--- src/rtl/uart_rx.sv ---
// uart_rx: oversampling UART receiver.
// Frame: start bit, width data bits LSB first, optional parity bit, one stop bit.
// Each bit is majority-voted from three samples taken around the bit centre.
// Good frames load P_data and pulse Data_valid. Bad frames pulse Par_err and/or
// Stop_err instead, and P_data keeps its previous value.
module uart_rx #(
  parameter int width      = 8,
  parameter int OVERSAMPLE = 8
) (
  input  logic             clk,
  input  logic             rst,
  input  logic             RX_in,
  input  logic             Par_en,
  input  logic             Par_type,
  output logic [width-1:0] P_data,
  output logic             Data_valid,
  output logic             Par_err,
  output logic             Stop_err,
  output logic             Busy
);

  localparam int CW = (OVERSAMPLE > 1) ? $clog2(OVERSAMPLE) : 1;
  localparam int BW = (width > 1) ? $clog2(width) : 1;

  localparam logic [CW-1:0] EDGE_LAST = CW'(OVERSAMPLE - 1);
  localparam logic [CW-1:0] SMP_EARLY = CW'(OVERSAMPLE / 2 - 1);
  localparam logic [CW-1:0] SMP_MID   = CW'(OVERSAMPLE / 2);
  localparam logic [CW-1:0] SMP_LATE  = CW'(OVERSAMPLE / 2 + 1);
  localparam logic [BW-1:0] BIT_LAST  = BW'(width - 1);

  typedef enum logic [2:0] {
    IDLE   = 3'd0,
    START  = 3'd1,
    DATA   = 3'd2,
    PARITY = 3'd3,
    STOP   = 3'd4
  } state_t;

  // 2-of-3 majority vote of the bit-centre samples
  function automatic logic majority3(input logic [2:0] s);
    return (s[0] & s[1]) | (s[0] & s[2]) | (s[1] & s[2]);
  endfunction

  // Even parity (XOR reduction) of a data word
  function automatic logic parity_of(input logic [width-1:0] d);
    return ^d;
  endfunction

  state_t           state_q, state_d;
  logic [CW-1:0]    edge_cnt_q, edge_cnt_d;
  logic [BW-1:0]    bit_cnt_q, bit_cnt_d;
  logic [width-1:0] shift_q, shift_d;
  logic [2:0]       smp_q, smp_d;
  logic             par_en_q, par_en_d;
  logic             par_type_q, par_type_d;
  logic             par_bad_q, par_bad_d;
  logic [width-1:0] p_data_q, p_data_d;
  logic             data_valid_q, data_valid_d;
  logic             par_err_q, par_err_d;
  logic             stop_err_q, stop_err_d;
  logic             busy_q, busy_d;
  logic             sync1_q, sync2_q;

  logic             rx_s;
  logic             bit_end_s;
  logic             voted_s;
  logic [2:0]       vote_in_s;

  assign rx_s      = sync2_q;
  assign bit_end_s = (edge_cnt_q == EDGE_LAST);

  // The late sample may coincide with the end-of-bit cycle for small
  // oversampling ratios, so the vote uses the live line value in that case.
  assign vote_in_s = {((edge_cnt_q == SMP_LATE) ? rx_s : smp_q[2]), smp_q[1], smp_q[0]};
  assign voted_s   = majority3(vote_in_s);

  assign P_data     = p_data_q;
  assign Data_valid = data_valid_q;
  assign Par_err    = par_err_q;
  assign Stop_err   = stop_err_q;
  assign Busy       = busy_q;

  // Two-flop synchroniser on the serial line, idling high
  always_ff @(posedge clk or negedge rst) begin
    if (!rst) begin
      sync1_q <= 1'b1;
      sync2_q <= 1'b1;
    end else begin
      sync1_q <= RX_in;
      sync2_q <= sync1_q;
    end
  end

  // Next-state logic: bit timing, sampling, frame FSM and output strobes
  always_comb begin
    state_d      = state_q;
    edge_cnt_d   = edge_cnt_q;
    bit_cnt_d    = bit_cnt_q;
    shift_d      = shift_q;
    smp_d        = smp_q;
    par_en_d     = par_en_q;
    par_type_d   = par_type_q;
    par_bad_d    = par_bad_q;
    p_data_d     = p_data_q;
    data_valid_d = 1'b0;
    par_err_d    = 1'b0;
    stop_err_d   = 1'b0;

    if (state_q != IDLE) begin
      if (bit_end_s) begin
        edge_cnt_d = {CW{1'b0}};
      end else begin
        edge_cnt_d = edge_cnt_q + CW'(1);
      end
      case (edge_cnt_q)
        SMP_EARLY: smp_d[0] = rx_s;
        SMP_MID:   smp_d[1] = rx_s;
        SMP_LATE:  smp_d[2] = rx_s;
        default:   smp_d    = smp_q;
      endcase
    end else begin
      edge_cnt_d = {CW{1'b0}};
    end

    case (state_q)
      IDLE: begin
        if (!rx_s) begin
          // The detect cycle is edge 0 of the start bit.
          state_d    = START;
          edge_cnt_d = CW'(1);
          bit_cnt_d  = {BW{1'b0}};
          par_en_d   = Par_en;
          par_type_d = Par_type;
          par_bad_d  = 1'b0;
        end else begin
          state_d = IDLE;
        end
      end
      START: begin
        if (bit_end_s) begin
          if (voted_s) begin
            state_d = IDLE;
          end else begin
            state_d   = DATA;
            bit_cnt_d = {BW{1'b0}};
          end
        end else begin
          state_d = START;
        end
      end
      DATA: begin
        if (bit_end_s) begin
          shift_d = {voted_s, shift_q[width-1:1]};
          if (bit_cnt_q == BIT_LAST) begin
            bit_cnt_d = {BW{1'b0}};
            if (par_en_q) begin
              state_d = PARITY;
            end else begin
              state_d = STOP;
            end
          end else begin
            bit_cnt_d = bit_cnt_q + BW'(1);
          end
        end else begin
          state_d = DATA;
        end
      end
      PARITY: begin
        if (bit_end_s) begin
          par_bad_d = voted_s ^ parity_of(shift_q) ^ par_type_q;
          state_d   = STOP;
        end else begin
          state_d = PARITY;
        end
      end
      STOP: begin
        if (bit_end_s) begin
          state_d    = IDLE;
          stop_err_d = ~voted_s;
          par_err_d  = par_bad_q;
          if (voted_s && !par_bad_q) begin
            p_data_d     = shift_q;
            data_valid_d = 1'b1;
          end else begin
            p_data_d = p_data_q;
          end
        end else begin
          state_d = STOP;
        end
      end
      default: begin
        state_d = IDLE;
      end
    endcase

    busy_d = (state_d != IDLE);
  end

  // Register FSM state, counters, datapath and all outputs
  always_ff @(posedge clk or negedge rst) begin
    if (!rst) begin
      state_q      <= IDLE;
      edge_cnt_q   <= {CW{1'b0}};
      bit_cnt_q    <= {BW{1'b0}};
      shift_q      <= {width{1'b0}};
      smp_q        <= 3'b111;
      par_en_q     <= 1'b0;
      par_type_q   <= 1'b0;
      par_bad_q    <= 1'b0;
      p_data_q     <= {width{1'b0}};
      data_valid_q <= 1'b0;
      par_err_q    <= 1'b0;
      stop_err_q   <= 1'b0;
      busy_q       <= 1'b0;
    end else begin
      state_q      <= state_d;
      edge_cnt_q   <= edge_cnt_d;
      bit_cnt_q    <= bit_cnt_d;
      shift_q      <= shift_d;
      smp_q        <= smp_d;
      par_en_q     <= par_en_d;
      par_type_q   <= par_type_d;
      par_bad_q    <= par_bad_d;
      p_data_q     <= p_data_d;
      data_valid_q <= data_valid_d;
      par_err_q    <= par_err_d;
      stop_err_q   <= stop_err_d;
      busy_q       <= busy_d;
    end
  end

endmodule

--- config.mk ---
export PLATFORM = asap7
export DESIGN_NAME = uart_rx
export DESIGN_NICKNAME = d
export VERILOG_FILES = /design/src/rtl/uart_rx.sv
export SDC_FILE = /design/constraint.sdc
export NUM_CORES = 1
export LEC_CHECK = 0
export ABC_AREA = 1
export ABC_CLOCK_PERIOD_IN_PS = 600
export BUFFER_PORTS_ARGS = -buffer_cell BUFx2_ASAP7_75t_R
export CAP_MARGIN = 0
export CORE_ASPECT_RATIO = 1.5
export CORE_UTILIZATION = 42
export CORNER = WC
export CTS_CLUSTER_SIZE = 24
export DETAILED_ROUTE_END_ITERATION = 8
export GPL_ROUTABILITY_DRIVEN = 0
export HOLD_SLACK_MARGIN = 5.0
export SLEW_MARGIN = 20
export SYNTH_ARGS = -nofsm -noshare
export SYNTH_HDL_FRONTEND = slang
export SYNTH_SLANG_ARGS = --single-unit
export TNS_END_PERCENT = 1
--- constraint.sdc ---
# times in ps, capacitances in fF
create_clock -name clk -period 600 [get_ports clk]
set_input_delay 60 -clock clk [delete_from_list [all_inputs] [get_ports clk]]
set_output_delay 60 -clock clk [all_outputs]
set_load 0.5 [all_outputs]
--- asap7_excerpts/config.mk ---
# Some lines of asap7/config.mk
# A value set with ?= is a default, which the design's own settings replace.
export DONT_USE_CELLS          = *x1p*_ASAP7* *xp*_ASAP7*
export DONT_USE_CELLS          += SDF* ICG*
export PLACE_DENSITY ?= 0.60
export MIN_ROUTING_LAYER       ?= M2
export MIN_CLK_ROUTING_LAYER   ?= M4
export MAX_ROUTING_LAYER       ?= M7
--- asap7_excerpts/tech.lef ---
# Some lines of asap7/lef/asap7_tech_1x_201209.lef
LAYER M2
  TYPE ROUTING ;
  DIRECTION HORIZONTAL ;
  WIDTH 0.018 ;
  PITCH 0.045 0.036 ;
END M2
LAYER M3
  TYPE ROUTING ;
  DIRECTION VERTICAL ;
  PITCH 0.036 ;
  WIDTH 0.018 ;
END M3
LAYER M4
  TYPE ROUTING ;
  DIRECTION HORIZONTAL ;
  PITCH 0.048 ;
  WIDTH 0.024 ;
END M4
LAYER M5
  TYPE ROUTING ;
  DIRECTION VERTICAL ;
  PITCH 0.048 ;
  WIDTH 0.024 ;
END M5
LAYER M6
  TYPE ROUTING ;
  DIRECTION HORIZONTAL ;
  PITCH 0.064 ;
  WIDTH 0.032 ;
END M6
LAYER M7
  TYPE ROUTING ;
  DIRECTION VERTICAL ;
  PITCH 0.064 ;
  WIDTH 0.032 ;
  TYPE ROUTING ;
  DIRECTION VERTICAL ;
END M7
# Some lines of asap7/lef/asap7sc7p5t_28_R_1x_220121a.lef
SITE asap7sc7p5t
  CLASS CORE ;
  SIZE 0.054 BY 0.270 ;
END asap7sc7p5t
--- asap7_excerpts/setRC.tcl ---
# Some lines of asap7/setRC.tcl
# Resistance in kohm and capacitance in fF, per um of wire. Final timing uses extracted values instead.
set_layer_rc -layer M2 -resistance 4.62311E-02 -capacitance 1.84542E-01
set_layer_rc -layer M3 -resistance 3.63251E-02 -capacitance 1.53955E-01
set_layer_rc -layer M4 -resistance 2.03083E-02 -capacitance 1.89434E-01
set_layer_rc -layer M5 -resistance 1.93005E-02 -capacitance 1.71593E-01
set_layer_rc -layer M6 -resistance 1.18619E-02 -capacitance 1.76146E-01
set_layer_rc -layer M7 -resistance 1.25311E-02 -capacitance 1.47030E-01
set_wire_rc -signal -resistance 3.23151E-02 -capacitance 1.73323E-01
set_wire_rc -clock -resistance 5.13971E-02 -capacitance 1.44549E-01
--- asap7_excerpts/cells.lib ---
/* Excerpt of the cell library that the flow read, with its values unchanged. Cells: for some kinds
   of gate, the type with the most instances after synthesis of the first run. Some cells of the
   worst setup path after synthesis of the first run are included. Delay tables are given for some
   arcs of that path, cut to the rows and columns near its slews and loads. Further tables are
   examples, with their first few index points only. All files have the units and conditions of the
   first. Other cells, attributes and tables are omitted. */
/* asap7/lib/NLDM/asap7sc7p5t_AO_RVT_SS_nldm_211120.lib.gz */
library (asap7sc7p5t_AO_RVT_SS_nldm_211120) {
  delay_model : table_lookup;
  capacitive_load_unit (1,ff);
  leakage_power_unit : "1pW";
  time_unit : "1ps";
  voltage_unit : "1V";
  input_threshold_pct_fall : 50;
  input_threshold_pct_rise : 50;
  nom_temperature : 100;
  nom_voltage : 0.63;
  output_threshold_pct_fall : 50;
  output_threshold_pct_rise : 50;
  slew_lower_threshold_pct_fall : 10;
  slew_lower_threshold_pct_rise : 10;
  slew_upper_threshold_pct_fall : 90;
  slew_upper_threshold_pct_rise : 90;
  operating_conditions (PVT_0P63V_100C) {
    process : 1;
    temperature : 100;
    voltage : 0.63;
  }
  lu_table_template (delay_template_7x7_x1) {
    variable_1 : input_net_transition;
    variable_2 : total_output_net_capacitance;
  }
  power_lut_template (power_template_7x7_x1) {
    variable_1 : input_transition_time;
    variable_2 : total_output_net_capacitance;
  }
  cell (AO21x1_ASAP7_75t_R) {
    area : 0.08748;
    leakage_power () {
      value : 1595.57;
    }
    pin (Y) {
      direction : output;
      function : "(A1 * A2) + (B)";
      internal_power () {
        related_pin : "B";
        when : "(!A1 * !A2)";
        rise_power (power_template_7x7_x1) {
          index_1 ("5, 10, 20");
          index_2 ("0.72, 1.44, 2.88");
          values ( \
            "0.0825674, 0.085276, 0.087346", \
            "0.0801757, 0.0829891, 0.0852547", \
            "0.0757783, 0.0782676, 0.0810863" \
          );
        }
      }
    }
    pin (A1) {
      direction : input;
      capacitance : 0.514506;
      rise_capacitance : 0.514506;
      fall_capacitance : 0.50706;
    }
    pin (A2) {
      direction : input;
      capacitance : 0.528252;
      rise_capacitance : 0.528014;
      fall_capacitance : 0.528252;
    }
    pin (B) {
      direction : input;
      capacitance : 0.529141;
      rise_capacitance : 0.525341;
      fall_capacitance : 0.529141;
    }
  }
  cell (AOI21x1_ASAP7_75t_R) {
    area : 0.11664;
    pin (Y) {
      direction : output;
      function : "(!A1 * !B) + (!A2 * !B)";
      timing () {
        related_pin : "A2";
        timing_sense : negative_unate;
        timing_type : combinational;
        cell_fall (delay_template_7x7_x1) {
          index_1 ("10, 20, 40, 80");
          index_2 ("1.44, 2.88");
          values ( \
            "15.3691, 21.7282", \
            "18.0327, 24.4116", \
            "22.541, 29.6529", \
            "29.4276, 37.9724" \
          );
        }
      }
    }
    pin (A1) {
      direction : input;
      capacitance : 1.02945;
      rise_capacitance : 1.02081;
      fall_capacitance : 1.02945;
    }
    pin (A2) {
      direction : input;
      capacitance : 0.885352;
      rise_capacitance : 0.885352;
      fall_capacitance : 0.883103;
    }
    pin (B) {
      direction : input;
      capacitance : 1.06635;
      rise_capacitance : 1.06635;
      fall_capacitance : 1.06424;
    }
  }
}
/* asap7/lib/NLDM/asap7sc7p5t_INVBUF_RVT_SS_nldm_220122.lib.gz */
library (asap7sc7p5t_INVBUF_RVT_SS_nldm_211120) {
  cell (INVx1_ASAP7_75t_R) {
    area : 0.04374;
    leakage_power () {
      value : 707.158;
    }
    pin (Y) {
      direction : output;
      function : "!A";
    }
    pin (A) {
      direction : input;
      capacitance : 0.578766;
      rise_capacitance : 0.578766;
      fall_capacitance : 0.578112;
    }
  }
}
/* asap7/lib/NLDM/asap7sc7p5t_OA_RVT_SS_nldm_211120.lib.gz */
library (asap7sc7p5t_OA_RVT_SS_nldm_211120) {
  lu_table_template (delay_template_7x7_x1) {
    variable_1 : input_net_transition;
    variable_2 : total_output_net_capacitance;
  }
  cell (OAI21x1_ASAP7_75t_R) {
    area : 0.11664;
    pin (Y) {
      direction : output;
      function : "(!A1 * !A2) + (!B)";
      timing () {
        related_pin : "A2";
        timing_sense : negative_unate;
        timing_type : combinational;
        cell_rise (delay_template_7x7_x1) {
          index_1 ("5, 10, 20, 40");
          index_2 ("0.72, 1.44, 2.88");
          values ( \
            "15.0176, 19.6374, 28.8024", \
            "16.3733, 20.9956, 30.1969", \
            "18.913, 23.5581, 32.7193", \
            "23.016, 28.2691, 37.8724" \
          );
        }
      }
    }
    pin (A1) {
      direction : input;
      capacitance : 1.02824;
      rise_capacitance : 1.02824;
      fall_capacitance : 1.01848;
    }
    pin (A2) {
      direction : input;
      capacitance : 0.874367;
      rise_capacitance : 0.874367;
      fall_capacitance : 0.872499;
    }
    pin (B) {
      direction : input;
      capacitance : 1.16756;
      rise_capacitance : 1.16664;
      fall_capacitance : 1.16756;
    }
  }
}
/* asap7/lib/NLDM/asap7sc7p5t_SEQ_RVT_SS_nldm_220123.lib */
library (asap7sc7p5t_SEQ_RVT_SS_nldm_220123) {
  lu_table_template (delay_template_7x7) {
    variable_1 : input_net_transition;
    variable_2 : total_output_net_capacitance;
  }
  power_lut_template (passive_power_template_7x1) {
    variable_1 : input_transition_time;
  }
  cell (DFFASRHQNx1_ASAP7_75t_R) {
    area : 0.37908;
    leakage_power () {
      value : 4004.39;
    }
    pin (QN) {
      direction : output;
      function : "IQN";
      timing () {
        related_pin : "CLK";
        timing_sense : non_unate;
        timing_type : rising_edge;
        cell_rise (delay_template_7x7) {
          index_1 ("5, 10");
          index_2 ("2.88, 5.76");
          values ( \
            "97.0244, 119.339", \
            "98.8772, 121.191" \
          );
        }
      }
    }
    pin (CLK) {
      direction : input;
      capacitance : 0.433982;
      rise_capacitance : 0.433982;
      fall_capacitance : 0.433396;
      internal_power () {
        when : "(!D * !RESETN * !SETN * !QN)";
        rise_power (passive_power_template_7x1) {
          index_1 ("5, 10, 20");
          values ( \
            "0.212268, 0.210696, 0.208206" \
          );
        }
      }
    }
    pin (D) {
      direction : input;
      capacitance : 0.527811;
      rise_capacitance : 0.527811;
      fall_capacitance : 0.521693;
    }
    pin (RESETN) {
      direction : input;
      capacitance : 0.704025;
      rise_capacitance : 0.704025;
      fall_capacitance : 0.701066;
    }
    pin (SETN) {
      direction : input;
      capacitance : 1.02641;
      rise_capacitance : 1.02641;
      fall_capacitance : 1.0259;
    }
    ff (IQN,IQNN) {
      clear : "!SETN";
      clocked_on : "CLK";
      next_state : "!D";
      preset : "!RESETN";
    }
  }
}
/* asap7/lib/NLDM/asap7sc7p5t_SIMPLE_RVT_SS_nldm_211120.lib.gz */
library (asap7sc7p5t_SIMPLE_RVT_SS_nldm_211120) {
  lu_table_template (delay_template_7x7_x1) {
    variable_1 : input_net_transition;
    variable_2 : total_output_net_capacitance;
  }
  cell (NOR2x1_ASAP7_75t_R) {
    area : 0.08748;
    leakage_power () {
      value : 1352.53;
    }
    pin (Y) {
      direction : output;
      function : "(!A * !B)";
      timing () {
        related_pin : "B";
        timing_sense : negative_unate;
        timing_type : combinational;
        cell_rise (delay_template_7x7_x1) {
          index_1 ("10, 20, 40");
          index_2 ("2.88, 5.76");
          values ( \
            "27.5688, 45.9378", \
            "30.6211, 48.9933", \
            "36.9603, 55.316" \
          );
        }
      }
    }
    pin (A) {
      direction : input;
      capacitance : 0.940205;
      rise_capacitance : 0.913092;
      fall_capacitance : 0.940205;
    }
    pin (B) {
      direction : input;
      capacitance : 0.955654;
      rise_capacitance : 0.955654;
      fall_capacitance : 0.953931;
    }
  }
  cell (OR2x2_ASAP7_75t_R) {
    area : 0.08748;
    pin (Y) {
      direction : output;
      function : "(A) + (B)";
      timing () {
        related_pin : "B";
        timing_sense : positive_unate;
        timing_type : combinational;
        cell_fall (delay_template_7x7_x1) {
          index_1 ("20, 40, 80");
          index_2 ("1.44, 2.88");
          values ( \
            "38.7949, 44.0292", \
            "45.0362, 50.2291", \
            "54.9314, 60.3567" \
          );
        }
      }
    }
    pin (A) {
      direction : input;
      capacitance : 0.473034;
      rise_capacitance : 0.464643;
      fall_capacitance : 0.473034;
    }
    pin (B) {
      direction : input;
      capacitance : 0.486821;
      rise_capacitance : 0.486821;
      fall_capacitance : 0.485815;
    }
  }
}
# Cells and area after synthesis of the first run, for the excerpt's cell types
[synth_cells_by_type]
columns = ["cell_type", "count", "total_area_um2"]
rows = [
  ["INVx1", 38, 1.662],
  ["DFFASRHQNx1", 37, 14.026],
  ["AO21x1", 29, 2.537],
  ["NOR2x1", 22, 1.925],
  ["OAI21x1", 11, 1.283],
  ["AOI21x1", 3, 0.350],
  ["OR2x2", 2, 0.175],
  ["other types (19)", 68, 7.480],
  ["all cells", 210, 29.437],
]

# Worst setup path after synthesis of the first run, arc by arc
# OpenSTA, ideal clock, no wires.
[synth_path_start]
kind = "register to register"
launch_clk_at_ps = 0.0
[synth_path_arcs]
columns = ["cell_type", "arc", "edges", "in_slew_ps", "fanout", "load_fF", "cell_delay_ps", "out_arrival_ps"]
rows = [
  ["DFFASRHQNx1", "CLK->QN", "rise->rise", 0.0, 5, 4.91, 110.9, 110.9],
  ["INVx1", "A->Y", "rise->fall", 89.4, 4, 3.28, 48.4, 159.3],
  ["NAND3x1", "B->Y", "fall->rise", 52.8, 1, 0.89, 34.6, 193.9],
  ["AOI21x1", "A2->Y", "rise->fall", 37.0, 3, 2.34, 26.2, 220.1],
  ["NOR2x1", "B->Y", "fall->rise", 35.7, 4, 3.92, 42.2, 262.3],
  ["NOR2x2", "B->Y", "rise->fall", 65.2, 5, 3.98, 35.7, 298.1],
  ["OR2x2", "B->Y", "fall->fall", 36.2, 2, 1.74, 45.0, 343.0],
  ["OAI21x1", "A2->Y", "fall->rise", 19.7, 1, 0.53, 17.6, 360.6],
]
[synth_capture]
arrival_time_ps = 360.6
required_time_ps = 563.3
path_slack_ps = 202.6

==> impl_results.rst, run 1 <==
.. list-table::
   :header-rows: 1

   * - Metric
     - Value
   * - Result of the run
     - finished, final reports clean
   * - Total clock buffers created by CTS
     - 5
   * - Number of nets with antenna violations after detailed routing
     - 0
   * - Total grt overflow
     - 0
   * - Slew at the pin with the worst max-slew slack
     - 202.2 ps
   * - M4 wire length
     - 25 um
   * - Final std cell area, no fill
     - 34.50 um^2
   * - Final clock skew
     - 7.436 ps
   * - Total die area
     - 108.3 um^2
   * - Share of flip-flops with an asynchronous set or reset
     - between 90% and 100%
   * - Post-route clock period utilization
     - 75.80%
   * - Maximum frequency from static timing analysis
     - 2199 MHz
   * - Worst relative slew slack
     - 36.82%
   * - Cell with the largest stage delay on the worst path
     - DFFASRHQNx1_ASAP7_75t_R
   * - M2 wire length
     - about 150 um
   * - Floorplan row count
     - 37
   * - Cell taking the most area after synthesis
     - DFFASRHQNx1_ASAP7_75t_R
   * - Data arrival time of the critical path
     - a little over 500 ps
   * - CTS Hold Buffers Added
     - 3
   * - Placeable core region
     - 67.97 um^2
   * - Max Transition Viols Final
     - 0
   * - Clock period minus final worst setup slack
     - 454.8 ps
   * - Vias
     - 1767
   * - Clock tree root buffer cell
     - BUFx2_ASAP7_75t_R
   * - Clock sinks
     - 37
   * - Yosys warns
     - 1
   * - RSZ-0062 raised after global routing
     - false
   * - Proportion of synthesized chip area in sequential cells
     - ~48%
   * - Worst-path cell chain
     - INVx1 > AND3x1 > INVx1 > AO21x1 > NAND3x1 > NOR3x1 > NOR2x1
   * - Filler instances
     - 379
   * - Setup TNS
     - 0 ps
   * - Classification of the worst setup path
     - flop to flop
   * - Post-synthesis cell area
     - between 20 and 30 um^2
   * - Count of buffers from port buffering
     - 16
   * - Crit path required time
     - 651 ps
   * - Cell area power density
     - around 5400 nW/um^2
   * - Final Hold Viols
     - 0
   * - Routed len/inst
     - 1.239 um
   * - Most numerous cell in the Yosys netlist
     - INVx1_ASAP7_75t_R
   * - Post-Route Hold Slack
     - 7.623 ps
   * - Via-to-Cell Ratio
     - 5.152
   * - Detailed Route WL
     - 425 um
   * - Critical path launch point
     - state_q[1]$_DFF_PN0_
   * - Commonest cells post-synth
     - INVx1_ASAP7_75t_R (38), DFFASRHQNx1_ASAP7_75t_R (37), AO21x1_ASAP7_75t_R (29)
   * - Path type of the worst min-delay path
     - input port to asynchronous set/reset pin
   * - Initial core utilization
     - 43.31%
   * - Clock tree from TritonCTS
     - done
   * - Maximum number of buffers from clock root to sink
     - 2
   * - Max Fanout on Critical Path
     - 12
   * - Setup Buffers After CTS
     - 0
   * - Number of failing setup endpoints in the final timing report
     - 0
   * - Critical register-to-register path startpoint
     - state_q[1]$_DFF_PN0_
   * - Number of cells produced by synthesis
     - 210
   * - H-tree Lvls
     - 2
   * - Element type at the critical path start
     - flop
   * - Worst IR drop on VDD
     - between 1000 and 1500 uV
   * - Static power due to leakage
     - 336.5 nW
   * - Finished Core Util
     - 50.75%
   * - Via count of the first global-routing pass
     - 1678
   * - Number of flip-flops and latches in the synthesized netlist
     - 37
   * - Worst skew pair latency
     - between 70 and 80 ps
   * - Detailed router's first-iteration violation count
     - 34
   * - N_diodes
     - 0
   * - Post-cts sizing count
     - 0
   * - Total placed instance area
     - 33.59 um^2
   * - Number of library cell types mapped by synthesis
     - 26
   * - Layout overhead on the synthesized area
     - 17.19%
   * - Y dimension of the die
     - 12.25 um
   * - Detailed-placement wirelength estimate
     - approximately 340 um
   * - Total instance count after detailed placement
     - 332
   * - Avg Cell Area, Syn
     - 0.1402 um^2
   * - Dominant cells by area after synthesis
     - DFFASRHQNx1_ASAP7_75t_R (48%), AO21x1_ASAP7_75t_R (8.6%), NOR2x1_ASAP7_75t_R (6.5%)
   * - CTS clock-pin slew for the worst setup and hold paths
     - 53 ps
   * - Crit path capture type
     - flop
   * - Most common cell type on the critical path
     - INVx1_ASAP7_75t_R
   * - Largest net degree at the start of global routing
     - 30
   * - Routed wl M3
     - 239 um
   * - Number of top-level pins
     - 17
   * - 1st-pass router iterations
     - 3
   * - Share of post-route cells with drive strength above 1
     - 21.93%
   * - Biggest cell delay along the critical path
     - 122 ps
   * - Aggregate global-route resource usage
     - 5.282%
   * - Synth Flop Type
     - DFFASRHQNx1_ASAP7_75t_R
   * - Global-route wire length before repair
     - 731 um
   * - DRC viols
     - 0
   * - Die outline width
     - 8.835 um
   * - Cell type group with the largest total delay on the critical path
     - simple AND/OR/NAND/NOR gates
   * - Fin cells
     - roughly 340
   * - Number of buffers and inverters on the critical path
     - 2
   * - Final net count
     - 273
   * - Count of maximum capacitance violations
     - 0
   * - Share of the synthesized area in the top cell type
     - between 40% and 50%
==> cells by family (layout without fill, tap and decap cells) <==
kind of cell	count (synthesis)	count (layout)	synth area share (%)
AO/OA/AOI/OAI	49	49	16.25
XOR/XNOR	7	7	3.814
buffers and inverters	47	70	9.262
flip-flops	37	37	47.65
other	1	37	0.1486
AND/OR/NAND/NOR	69	69	22.88
==> power breakdown <==
| part | switching (mW) | total (mW) | internal [mW] |
|---|---|---|---|
| Clock | 0.0182 | 0.0311 | 0.0129 |
| Combinational | 0.0489 | 0.0852 | 0.0360 |
| Sequential | 0.0123 | 0.0692 | 0.0568 |
| Total | 0.0795 | 0.186 | 0.106 |
==> placed cells by master, fill, tap and decap left out <==
cell type	netlist	layout
INVx1_ASAP7_75t_R	38	38
AND3x4_ASAP7_75t_R	1	1
OR3x1_ASAP7_75t_R	3	3
INVx3_ASAP7_75t_R	1	2
NAND2x1_ASAP7_75t_R	10	10
AO21x2_ASAP7_75t_R	1	1
TIEHIx1_ASAP7_75t_R	1	37
AND2x2_ASAP7_75t_R	6	6
NAND2x2_ASAP7_75t_R	1	1
DFFASRHQNx1_ASAP7_75t_R	37	37
NOR2x2_ASAP7_75t_R	3	3
INVx2_ASAP7_75t_R	3	3
BUFx8_ASAP7_75t_R	0	1
AO21x1_ASAP7_75t_R	29	29
NOR2x1_ASAP7_75t_R	22	22
OAI21x1_ASAP7_75t_R	11	11
BUFx2_ASAP7_75t_R	2	26
XOR2x2_ASAP7_75t_R	7	7
NAND3x1_ASAP7_75t_R	3	3
AND3x1_ASAP7_75t_R	16	16
OA21x2_ASAP7_75t_R	5	5
AOI21x1_ASAP7_75t_R	3	3
AND2x4_ASAP7_75t_R	1	1
NOR3x1_ASAP7_75t_R	1	1
OR2x2_ASAP7_75t_R	2	2
==> sequential cells by signal (all words and copies together), names as in the netlist, 3 cells and up <==
| name | flops |
|---|---|
| shift_q | 8 |
| smp_q | 3 |
| bit_cnt_q | 3 |
| state_q | 3 |
| P_data | 8 |
| edge_cnt_q | 3 |
==> layer usage <==
metal / track usage [%] / up-vias / part of all wire (%)
M1: - / 733 / -
M2: 10.06 / 975 / 35
M7: 0 / - / 0
M5: 1.798 / 0 / 2.4
M4: 1.884 / 12 / 5.9
M3: 11.85 / 47 / 56
M6: 0 / 0 / 0
==> through the flow <==
| step | setup slack (ps) | total power, mW |
|---|---|---|
| after floorplan | 202.6 | 0.1466 |
| after global placement | 161.1 | 0.1556 |
| after detailed placement | 152.4 | 0.1564 |
| after CTS | 146.1 | 0.1873 |
| after global routing | 127.3 | 0.1942 |
| final | 145.2 | 0.1855 |
==> final cells by class <==
cell class | instances | area [um^2] | share of cell area [%]
Tap cell | 74 | 2.158 | 6.255
Clock inverter | 1 | 0.07290 | 0.2113
Timing Repair Buffer | 20 | 1.458 | 4.227
Inverter | 42 | 1.910 | 5.537
Tie cell | 37 | 1.618 | 4.691
Multi-Input combinational cell | 125 | 12.64 | 36.64
Clock buffer | 7 | 0.6124 | 1.775
Sequential cell | 37 | 14.03 | 40.66
==> path summary, 6_finish.rpt <==
kind	end	slack [ps]	depth (start not counted)
setup / recovery	bit_cnt_q[1]$_DFFE_PN0P_	145	7
hold / removal	P_data[4]$_DFFE_PN0P_	8	1
setup reg to reg	bit_cnt_q[1]$_DFFE_PN0P_	145	7
hold reg to reg	rx_s$_DFF_PN1_	71	1
max in group asynchronous	par_bad_q$_DFFE_PN0P_	459	2
min in group clk	par_type_q$_DFFE_PN0P_	22	3
Power figures use the tool's default switching activity.
==> run 2: changes to the inputs <==
--- a/config.mk
+++ b/config.mk
@@ -5,8 +5,8 @@
 export SDC_FILE = /design/constraint.sdc
 export NUM_CORES = 1
 export LEC_CHECK = 0
-export ABC_AREA = 1
-export ABC_CLOCK_PERIOD_IN_PS = 600
+export ABC_AREA = 0
+export ABC_CLOCK_PERIOD_IN_PS = 430
 export BUFFER_PORTS_ARGS = -buffer_cell BUFx2_ASAP7_75t_R
 export CAP_MARGIN = 0
 export CORE_ASPECT_RATIO = 1.5
==> constraint.sdc (replaced) <==
# times in ps, capacitances in fF
create_clock -name clk -period 430 [get_ports clk]
set_input_delay 43 -clock clk [delete_from_list [all_inputs] [get_ports clk]]
set_output_delay 43 -clock clk [all_outputs]
set_load 0.5 [all_outputs]
==> impl_results.rst, run 2 <==
.. list-table::
   :header-rows: 1

   * - Metric
     - Value
   * - Routed len/inst
     - 1.317 um (+6.3%)
   * - Share of the synthesized area in the top cell type
     - 49.46% (+1.8 points)
   * - Data arrival time of the critical path
     - 471 ps (-35 ps)
   * - Final Hold Viols
     - 0 (unchanged)
   * - Post-Route Hold Slack
     - 6.371 ps (-1.253 ps)
   * - Commonest cells post-synth
     - DFFASRHQNx1_ASAP7_75t_R (37), INVx1_ASAP7_75t_R (27), AOI21x1_ASAP7_75t_R (16)
   * - Area taken by multi-input logic gates
     - 12.32 um^2 (-2.5%)
   * - Number of nets with antenna violations after detailed routing
     - 0 (unchanged)
   * - Classification of the worst setup path
     - flop to flop
   * - Final std cell area, no fill
     - 35.39 um^2 (+2.6%)
   * - Worst skew pair latency
     - 78 ps (about the same)
   * - Total clock buffers created by CTS
     - 5 (unchanged)
   * - Setup TNS
     - 0 ps (unchanged)
   * - Maximum number of buffers from clock root to sink
     - 2 (unchanged)
   * - Finished Core Util
     - 54.81% (+4.1 points)
   * - N_diodes
     - 0 (unchanged)
   * - Total grt overflow
     - 0 (unchanged)
   * - Count of maximum capacitance violations
     - 0 (unchanged)
   * - Crit path capture type
     - flop
   * - Number of failing setup endpoints in the final timing report
     - 0 (unchanged)
   * - Crit path required time
     - 480 ps (-171 ps)
   * - Count of buffers from port buffering
     - 16 (unchanged)
   * - Floorplan row count
     - 36 (-2.7%)
   * - Final net count
     - 270 (-1.1%)
   * - Area taken by flip-flops and latches
     - 14.03 um^2 (unchanged)
   * - Worst relative slew slack
     - 45.36% (+8.5 points)
   * - Reg2reg setup slack
     - 9 ps (-136 ps)
   * - Detailed-placement wirelength estimate
     - 347.1 um (+1.7%)
   * - Maximum frequency from static timing analysis
     - 2378 MHz (+8.1%)
   * - Avg Cell Area, Syn
     - 0.1525 um^2 (+8.8%)
   * - Cell taking the most area after synthesis
     - DFFASRHQNx1_ASAP7_75t_R
   * - Layout overhead on the synthesized area
     - 24.78%
   * - Most numerous cell in the Yosys netlist
     - DFFASRHQNx1_ASAP7_75t_R
   * - Worst IR drop on VDD
     - 2943 uV (+160%)
   * - Total instance count after detailed placement
     - 323 (-2.7%)
   * - Clock tree root buffer cell
     - BUFx2_ASAP7_75t_R
   * - RSZ-0062 raised after global routing
     - false
   * - Detailed Route WL
     - 445 um (+4.7%)
   * - Proportion of synthesized chip area in sequential cells
     - 49.46% (+1.8 points)
   * - Dominant cells by area after synthesis
     - DFFASRHQNx1_ASAP7_75t_R (49%), AOI21x1_ASAP7_75t_R (6.6%), INVx1_ASAP7_75t_R (4.2%)
   * - Fin cells
     - 338 (-1.5%)
   * - Share of post-route cells with drive strength above 1
     - 35.34% (+13 points)
   * - Filler instances
     - 373 (-1.6%)
   * - Die outline width
     - 8.709 um (-1.4%)
   * - Global-route wire length before repair
     - 776 um (+6.2%)
   * - Largest net degree at the start of global routing
     - 25 (-17%)
   * - DRC viols
     - 0 (unchanged)
   * - Total die area
     - 105.1 um^2 (-2.9%)
   * - Synth Flop Type
     - DFFASRHQNx1_ASAP7_75t_R
   * - Max Fanout on Critical Path
     - 9 (-3)
   * - Yosys warns
     - 1 (unchanged)
   * - Number of cells produced by synthesis
     - 186 (-11%)
   * - Via count of the first global-routing pass
     - 1707 (+1.7%)
   * - 1st-pass router iterations
     - 2 (-1)
   * - Static power due to leakage
     - 366.6 nW (+9.0%)
   * - Total placed instance area
     - 34.03 um^2 (+1.3%)
   * - Slew at the pin with the worst max-slew slack
     - 174.9 ps (-27.32 ps)
   * - CTS clock-pin slew for the worst setup and hold paths
     - 52 ps (about the same)
   * - Via-to-Cell Ratio
     - 5.293 (+2.7%)
   * - Clock period minus final worst setup slack
     - 420.6 ps (-34.18 ps)
   * - Number of flip-flops and latches in the synthesized netlist
     - 37 (unchanged)
   * - Clock sinks
     - 37 (unchanged)
   * - Element type at the critical path start
     - flop
   * - Max Transition Viols Final
     - 0 (unchanged)
   * - Result of the run
     - finished, final reports clean
   * - Cell area power density
     - 9666 nW/um^2 (+80%)
   * - Number of top-level pins
     - 17 (unchanged)
   * - Leading cell type in the layout, fill and taps excluded
     - BUFx2_ASAP7_75t_R
   * - H-tree Lvls
     - 2 (unchanged)
   * - Post-cts sizing count
     - 0 (unchanged)
   * - Share of flip-flops with an asynchronous set or reset
     - 100.0% (unchanged)
   * - Aggregate global-route resource usage
     - 5.677% (+0.39 points)
   * - Vias
     - 1789 (+1.2%)
   * - Number of library cell types mapped by synthesis
     - 28 (+7.7%)
   * - Most frequent cells in the layout
     - BUFx2_ASAP7_75t_R (48), DFFASRHQNx1_ASAP7_75t_R (37), TIEHIx1_ASAP7_75t_R (37)
   * - Post-route clock period utilization
     - 97.81% (+22 points)
   * - Post-synthesis cell area
     - 28.36 um^2 (-3.7%)
   * - Y dimension of the die
     - 12.06 um (-1.5%)
   * - Initial core utilization
     - 43.93% (+0.62 points)
   * - Path type of the worst min-delay path
     - input port to asynchronous set/reset pin
   * - Detailed router's first-iteration violation count
     - 14 (-59%)
   * - Placeable core region
     - 64.56 um^2 (-5.0%)
   * - Clock tree from TritonCTS
     - done
   * - Final clock skew
     - 8.412 ps (+0.9764 ps)
run 2: changes by cell type after synthesis, moves of 4 or more:
cell / before / now
NOR2x1_ASAP7_75t_R: 22 / 10
AND2x4_ASAP7_75t_R: 1 / 8
OR4x1_ASAP7_75t_R: 0 / 4
XNOR2x2_ASAP7_75t_R: 0 / 6
INVx1_ASAP7_75t_R: 38 / 27
OAI21x1_ASAP7_75t_R: 11 / 3
AND2x2_ASAP7_75t_R: 6 / 11
OR3x1_ASAP7_75t_R: 3 / 9
AO21x1_ASAP7_75t_R: 29 / 10
XOR2x2_ASAP7_75t_R: 7 / 3
AND3x1_ASAP7_75t_R: 16 / 3
AOI21x1_ASAP7_75t_R: 3 / 16
run 2: final timing paths:
| kind | end | from | cells past startpoint |
|---|---|---|---|
| worst min register to register | rx_s$_DFF_PN1_ | sync1_q$_DFF_PN1_ | 1 |
| worst max-delay path | P_data[7]$_DFFE_PN0P_ | edge_cnt_q[2]$_DFF_PN0_ | 7 |
| max in group asynchronous | Busy$_DFF_PN0_ | rst | 3 |
| min in group clk | par_type_q$_DFFE_PN0P_ | Par_type | 3 |
| worst min-delay path | P_data[6]$_DFFE_PN0P_ | rst | 2 |
| worst max register to register | P_data[7]$_DFFE_PN0P_ | edge_cnt_q[2]$_DFF_PN0_ | 7 |
run 2: routing by layer:
layer	global-route usage (%)	vias to the layer above	wire, um	share of wire (%)
M5	1.902	0	10	2.2
M1	-	716	-	-
M4	1.445	12	23	5.2
M2	11.41	1013	163	37
M6	0	0	0	0
M7	0	-	0	0
M3	12.69	48	248	56
run 2: cell families (layout without fill, tap and decap cells):
| family | count (synthesis) | after routing | share of synthesized area [%] |
|---|---|---|---|
| compound gates | 41 | 41 | 16.30 |
| xor+xnor | 10 | 10 | 5.707 |
| buf+inv | 35 | 79 | 6.941 |
| flops | 37 | 37 | 49.46 |
| other cells | 1 | 37 | 0.1542 |
| simple gates | 62 | 62 | 21.44 |
run 2: what timing repair did:
item	in CTS	in global routing
hold buffers	5	1
endpoints found under the setup margin	0	8
setup buffers	0	1
endpoints found under the hold margin	21	1
run 2: power breakdown:
group | internal [mW] | switching [mW] | leakage [nW]
combinational | 0.103 | 0.0749 | 275
sequential | 0.0924 | 0.0194 | 77.2
clock | 0.0263 | 0.0257 | 14.1
run 2: worst max-delay path, cell delays in order, from the launching register on:
cell	delay (ps)
DFFASRHQNx1_ASAP7_75t_R	121
BUFx2_ASAP7_75t_R	46
OA31x2_ASAP7_75t_R	43
OA31x2_ASAP7_75t_R	45
OR3x1_ASAP7_75t_R	50
BUFx6f_ASAP7_75t_R	38
AND2x4_ASAP7_75t_R	32
AOI21x1_ASAP7_75t_R	17
run 2: stage by stage:
stage / power (mW) / setup WS [ps]
2_1_floorplan: 0.2650 / 8.038
3_3_place_gp: 0.2903 / 16.84
3_5_place_dp: 0.2911 / 14.28
4_1_cts: 0.3439 / 8.094
5_1_grt: 0.3563 / 0.7563
6_report: 0.3420 / 9.400
run 2: cell type report:
cell class              count  area share, %
flip-flops and latches     37          39.64
inverters                  28          3.585
clock buffers               8          2.390
well taps                  72          5.933
repair buffers             43          9.065
tie cells                  37          4.574
multi-input cells         113          34.82
==> run 3: changes to the inputs <==
--- a/config.mk
+++ b/config.mk
@@ -8,7 +8,7 @@
 export ABC_AREA = 0
 export ABC_CLOCK_PERIOD_IN_PS = 430
 export BUFFER_PORTS_ARGS = -buffer_cell BUFx2_ASAP7_75t_R
-export CAP_MARGIN = 0
+export CAP_MARGIN = 10
 export CORE_ASPECT_RATIO = 1.5
 export CORE_UTILIZATION = 42
 export CORNER = WC
@@ -16,6 +16,7 @@
 export DETAILED_ROUTE_END_ITERATION = 8
 export GPL_ROUTABILITY_DRIVEN = 0
 export HOLD_SLACK_MARGIN = 5.0
+export REMOVE_ABC_BUFFERS = 1
 export SLEW_MARGIN = 20
 export SYNTH_ARGS = -nofsm -noshare
 export SYNTH_HDL_FRONTEND = slang
==> impl_results.rst, run 3 (synthesis results as in run 2) <==
.. list-table::
   :header-rows: 1

   * - Metric
     - Value
   * - H-tree Lvls
     - 2 (unchanged)
   * - Psw
     - 0.1186 mW (-1.1%)
   * - DRC viols
     - 0 (unchanged)
   * - Result of the run
     - finished, final reports clean
   * - Fin worst setup slack
     - 14.06 ps (+4.665 ps)
   * - Static power due to leakage
     - 367.0 nW (+0.10%)
   * - Share of post-route cells with drive strength above 1
     - 35.09% (-0.24 points)
   * - Cell area power density
     - 9626 nW/um^2 (-0.42%)
   * - Largest net degree at the start of global routing
     - 27 (+8.0%)
   * - 1st-pass router iterations
     - 2 (unchanged)
   * - Classification of the worst setup path
     - flop to flop
   * - Final std cell area, no fill
     - 35.33 um^2 (-0.17%)
   * - Layout overhead on the synthesized area
     - 24.58%
   * - Aggregate global-route resource usage
     - 5.501% (-0.18 points)
   * - Routed len/inst
     - 1.279 um (-2.9%)
   * - Most frequent cells in the layout
     - BUFx2_ASAP7_75t_R (46), DFFASRHQNx1_ASAP7_75t_R (37), TIEHIx1_ASAP7_75t_R (37)
   * - Crit path capture type
     - flop
   * - Total die area
     - 105.1 um^2 (unchanged)
   * - Count of buffers from port buffering
     - 16 (unchanged)
   * - Maximum frequency from static timing analysis
     - 2404 MHz (+1.1%)
   * - Floorplan row count
     - 36 (unchanged)
   * - Max Fanout on Critical Path
     - 9 (unchanged)
   * - Detailed router's first-iteration violation count
     - 27 (+13)
   * - Vias
     - 1740 (-2.7%)
   * - Worst relative slew slack
     - 41.10% (-4.3 points)
   * - Leading cell type in the layout, fill and taps excluded
     - BUFx2_ASAP7_75t_R
   * - Max Transition Viols Final
     - 0 (unchanged)
   * - Initial core utilization
     - 43.93% (unchanged)
   * - Placeable core region
     - 64.56 um^2 (unchanged)
   * - N_diodes
     - 0 (unchanged)
   * - Worst Setup Slack post-DPL
     - 19.54 ps (+5.259 ps)
   * - Clock sinks
     - 37 (unchanged)
   * - Reg2reg setup slack
     - 14 ps (+5 ps)
   * - Internal
     - 0.2211 mW (-0.31%)
   * - Clock tree from TritonCTS
     - done
   * - Final Hold Viols
     - 0 (unchanged)
   * - Switching share of power
     - 34.89% (-0.18 points)
   * - Number of nets with antenna violations after detailed routing
     - 0 (unchanged)
   * - Total clock buffers created by CTS
     - 5 (unchanged)
   * - Data arrival time of the critical path
     - 464 ps (-7 ps)
   * - Share of power burned in the clock network
     - 15.1% (about the same)
   * - Via-to-Cell Ratio
     - 5.163 (-2.5%)
   * - Number of failing setup endpoints in the final timing report
     - 0 (unchanged)
   * - Final clock skew
     - 8.012 ps (-0.4005 ps)
   * - Worst IR drop on VDD
     - 2323 uV (-21%)
   * - Post-route clock period utilization
     - 96.73% (-1.1 points)
   * - Path type of the worst min-delay path
     - input port to asynchronous set/reset pin
   * - Setup Buffers After CTS
     - 0 (unchanged)
   * - Detailed Route WL
     - 431 um (-3.1%)
   * - Clock tree root buffer cell
     - BUFx2_ASAP7_75t_R
   * - Total placed instance area
     - 34.12 um^2 (+0.26%)
   * - Reg power frac
     - 32.6% (about the same)
   * - Final net count
     - 269 (-0.37%)
   * - Via count of the first global-routing pass
     - 1729 (+1.3%)
   * - Slew at the pin with the worst max-slew slack
     - 188.5 ps (+13.61 ps)
   * - Clock period minus final worst setup slack
     - 415.9 ps (-4.665 ps)
   * - Global-route wire length before repair
     - 746 um (-3.9%)
   * - Detailed-placement wirelength estimate
     - 344.2 um (-0.84%)
   * - Maximum number of buffers from clock root to sink
     - 2 (unchanged)
   * - Number of top-level pins
     - 17 (unchanged)
   * - Total grt overflow
     - 0 (unchanged)
   * - RSZ-0062 raised after global routing
     - false
   * - Worst skew pair latency
     - 78 ps (about the same)
   * - Logic pwr share
     - 52.3% (+0.2 points)
   * - Y dimension of the die
     - 12.06 um (unchanged)
   * - Count of maximum capacitance violations
     - 0 (unchanged)
   * - CTS clock-pin slew for the worst setup and hold paths
     - 53 ps (about the same)
   * - Die outline width
     - 8.709 um (unchanged)
   * - Element type at the critical path start
     - flop
   * - Crit path required time
     - 478 ps (-2 ps)
run 3: cell count changes in the layout (fill, tap and decap cells not counted), sizes merged:
cell  delta
BUF      -1
run 3: final cells by class:
class / instances / area (um^2)
fillers: 388 / 29.23
flip-flops and latches: 37 / 14.03
multi-input cells: 113 / 12.32
repair buffers: 42 / 3.149
well taps: 72 / 2.100
tie cells: 37 / 1.618
inverters: 28 / 1.268
clock buffers: 8 / 0.8456
run 3: worst paths after layout:
kind	startpoint	end	cells past startpoint
setup reg to reg	edge_cnt_q[2]$_DFF_PN0_	P_data[2]$_DFFE_PN0P_	7
setup / recovery	edge_cnt_q[2]$_DFF_PN0_	P_data[2]$_DFFE_PN0P_	7
min in group clk	RX_in	sync1_q$_DFF_PN1_	3
max in group asynchronous	rst	state_q[0]$_DFF_PN0_	3
hold / removal	rst	P_data[6]$_DFFE_PN0P_	2
hold reg to reg	sync1_q$_DFF_PN1_	rx_s$_DFF_PN1_	1
run 3: power by group through the flow:
stage                     Combinational (mW)  Sequential (mW)  Clock (mW)
after detailed placement               0.178            0.113           0
final                                  0.178            0.111      0.0513
after global routing                   0.187            0.113      0.0553
after CTS                              0.180            0.111      0.0527
after global placement                 0.178            0.113           0
after floorplan                        0.137            0.120           0
run 3: routing by layer:
layer  vias to the layer above  global-route usage, %  routed length [um]
M1                         714                      -                   -
M2                         963                  10.40                 153
M3                          51                  12.57                 245
M4                          12                  1.601                  20
M5                           0                  1.981                  12
M6                           0                      0                   0
M7                           -                      0                   0
run 3: repair_timing:
action | 4_1_cts | 5_1_grt
hold buffers | 5 | 0
endpoints found under the hold margin | 23 | 0
gates resized for setup | 0 | 0
run 3: stage by stage:
step	util (%)	hold slack (ps)	total power [mW]	setup TNS (ps)	instances
finish	54.72	8.345	0.3401	0	337
global route	54.72	5.976	0.3553	0	337
CTS	54.72	9.248	0.3437	0	337
detailed placement	52.85	50.30	0.2915	0	324
global placement	52.85	50.26	0.2912	0	324
floorplan	-	0.1576	0.2568	-318.9	215
run 3: critical path: stages (launching register included):
cell                     delay (ps)
DFFASRHQNx1_ASAP7_75t_R         124
INVx1_ASAP7_75t_R                30
AND4x1_ASAP7_75t_R               63
OA31x2_ASAP7_75t_R               58
OR3x1_ASAP7_75t_R                31
BUFx6f_ASAP7_75t_R               36
INVx4_ASAP7_75t_R                25
AOI21x1_ASAP7_75t_R              20
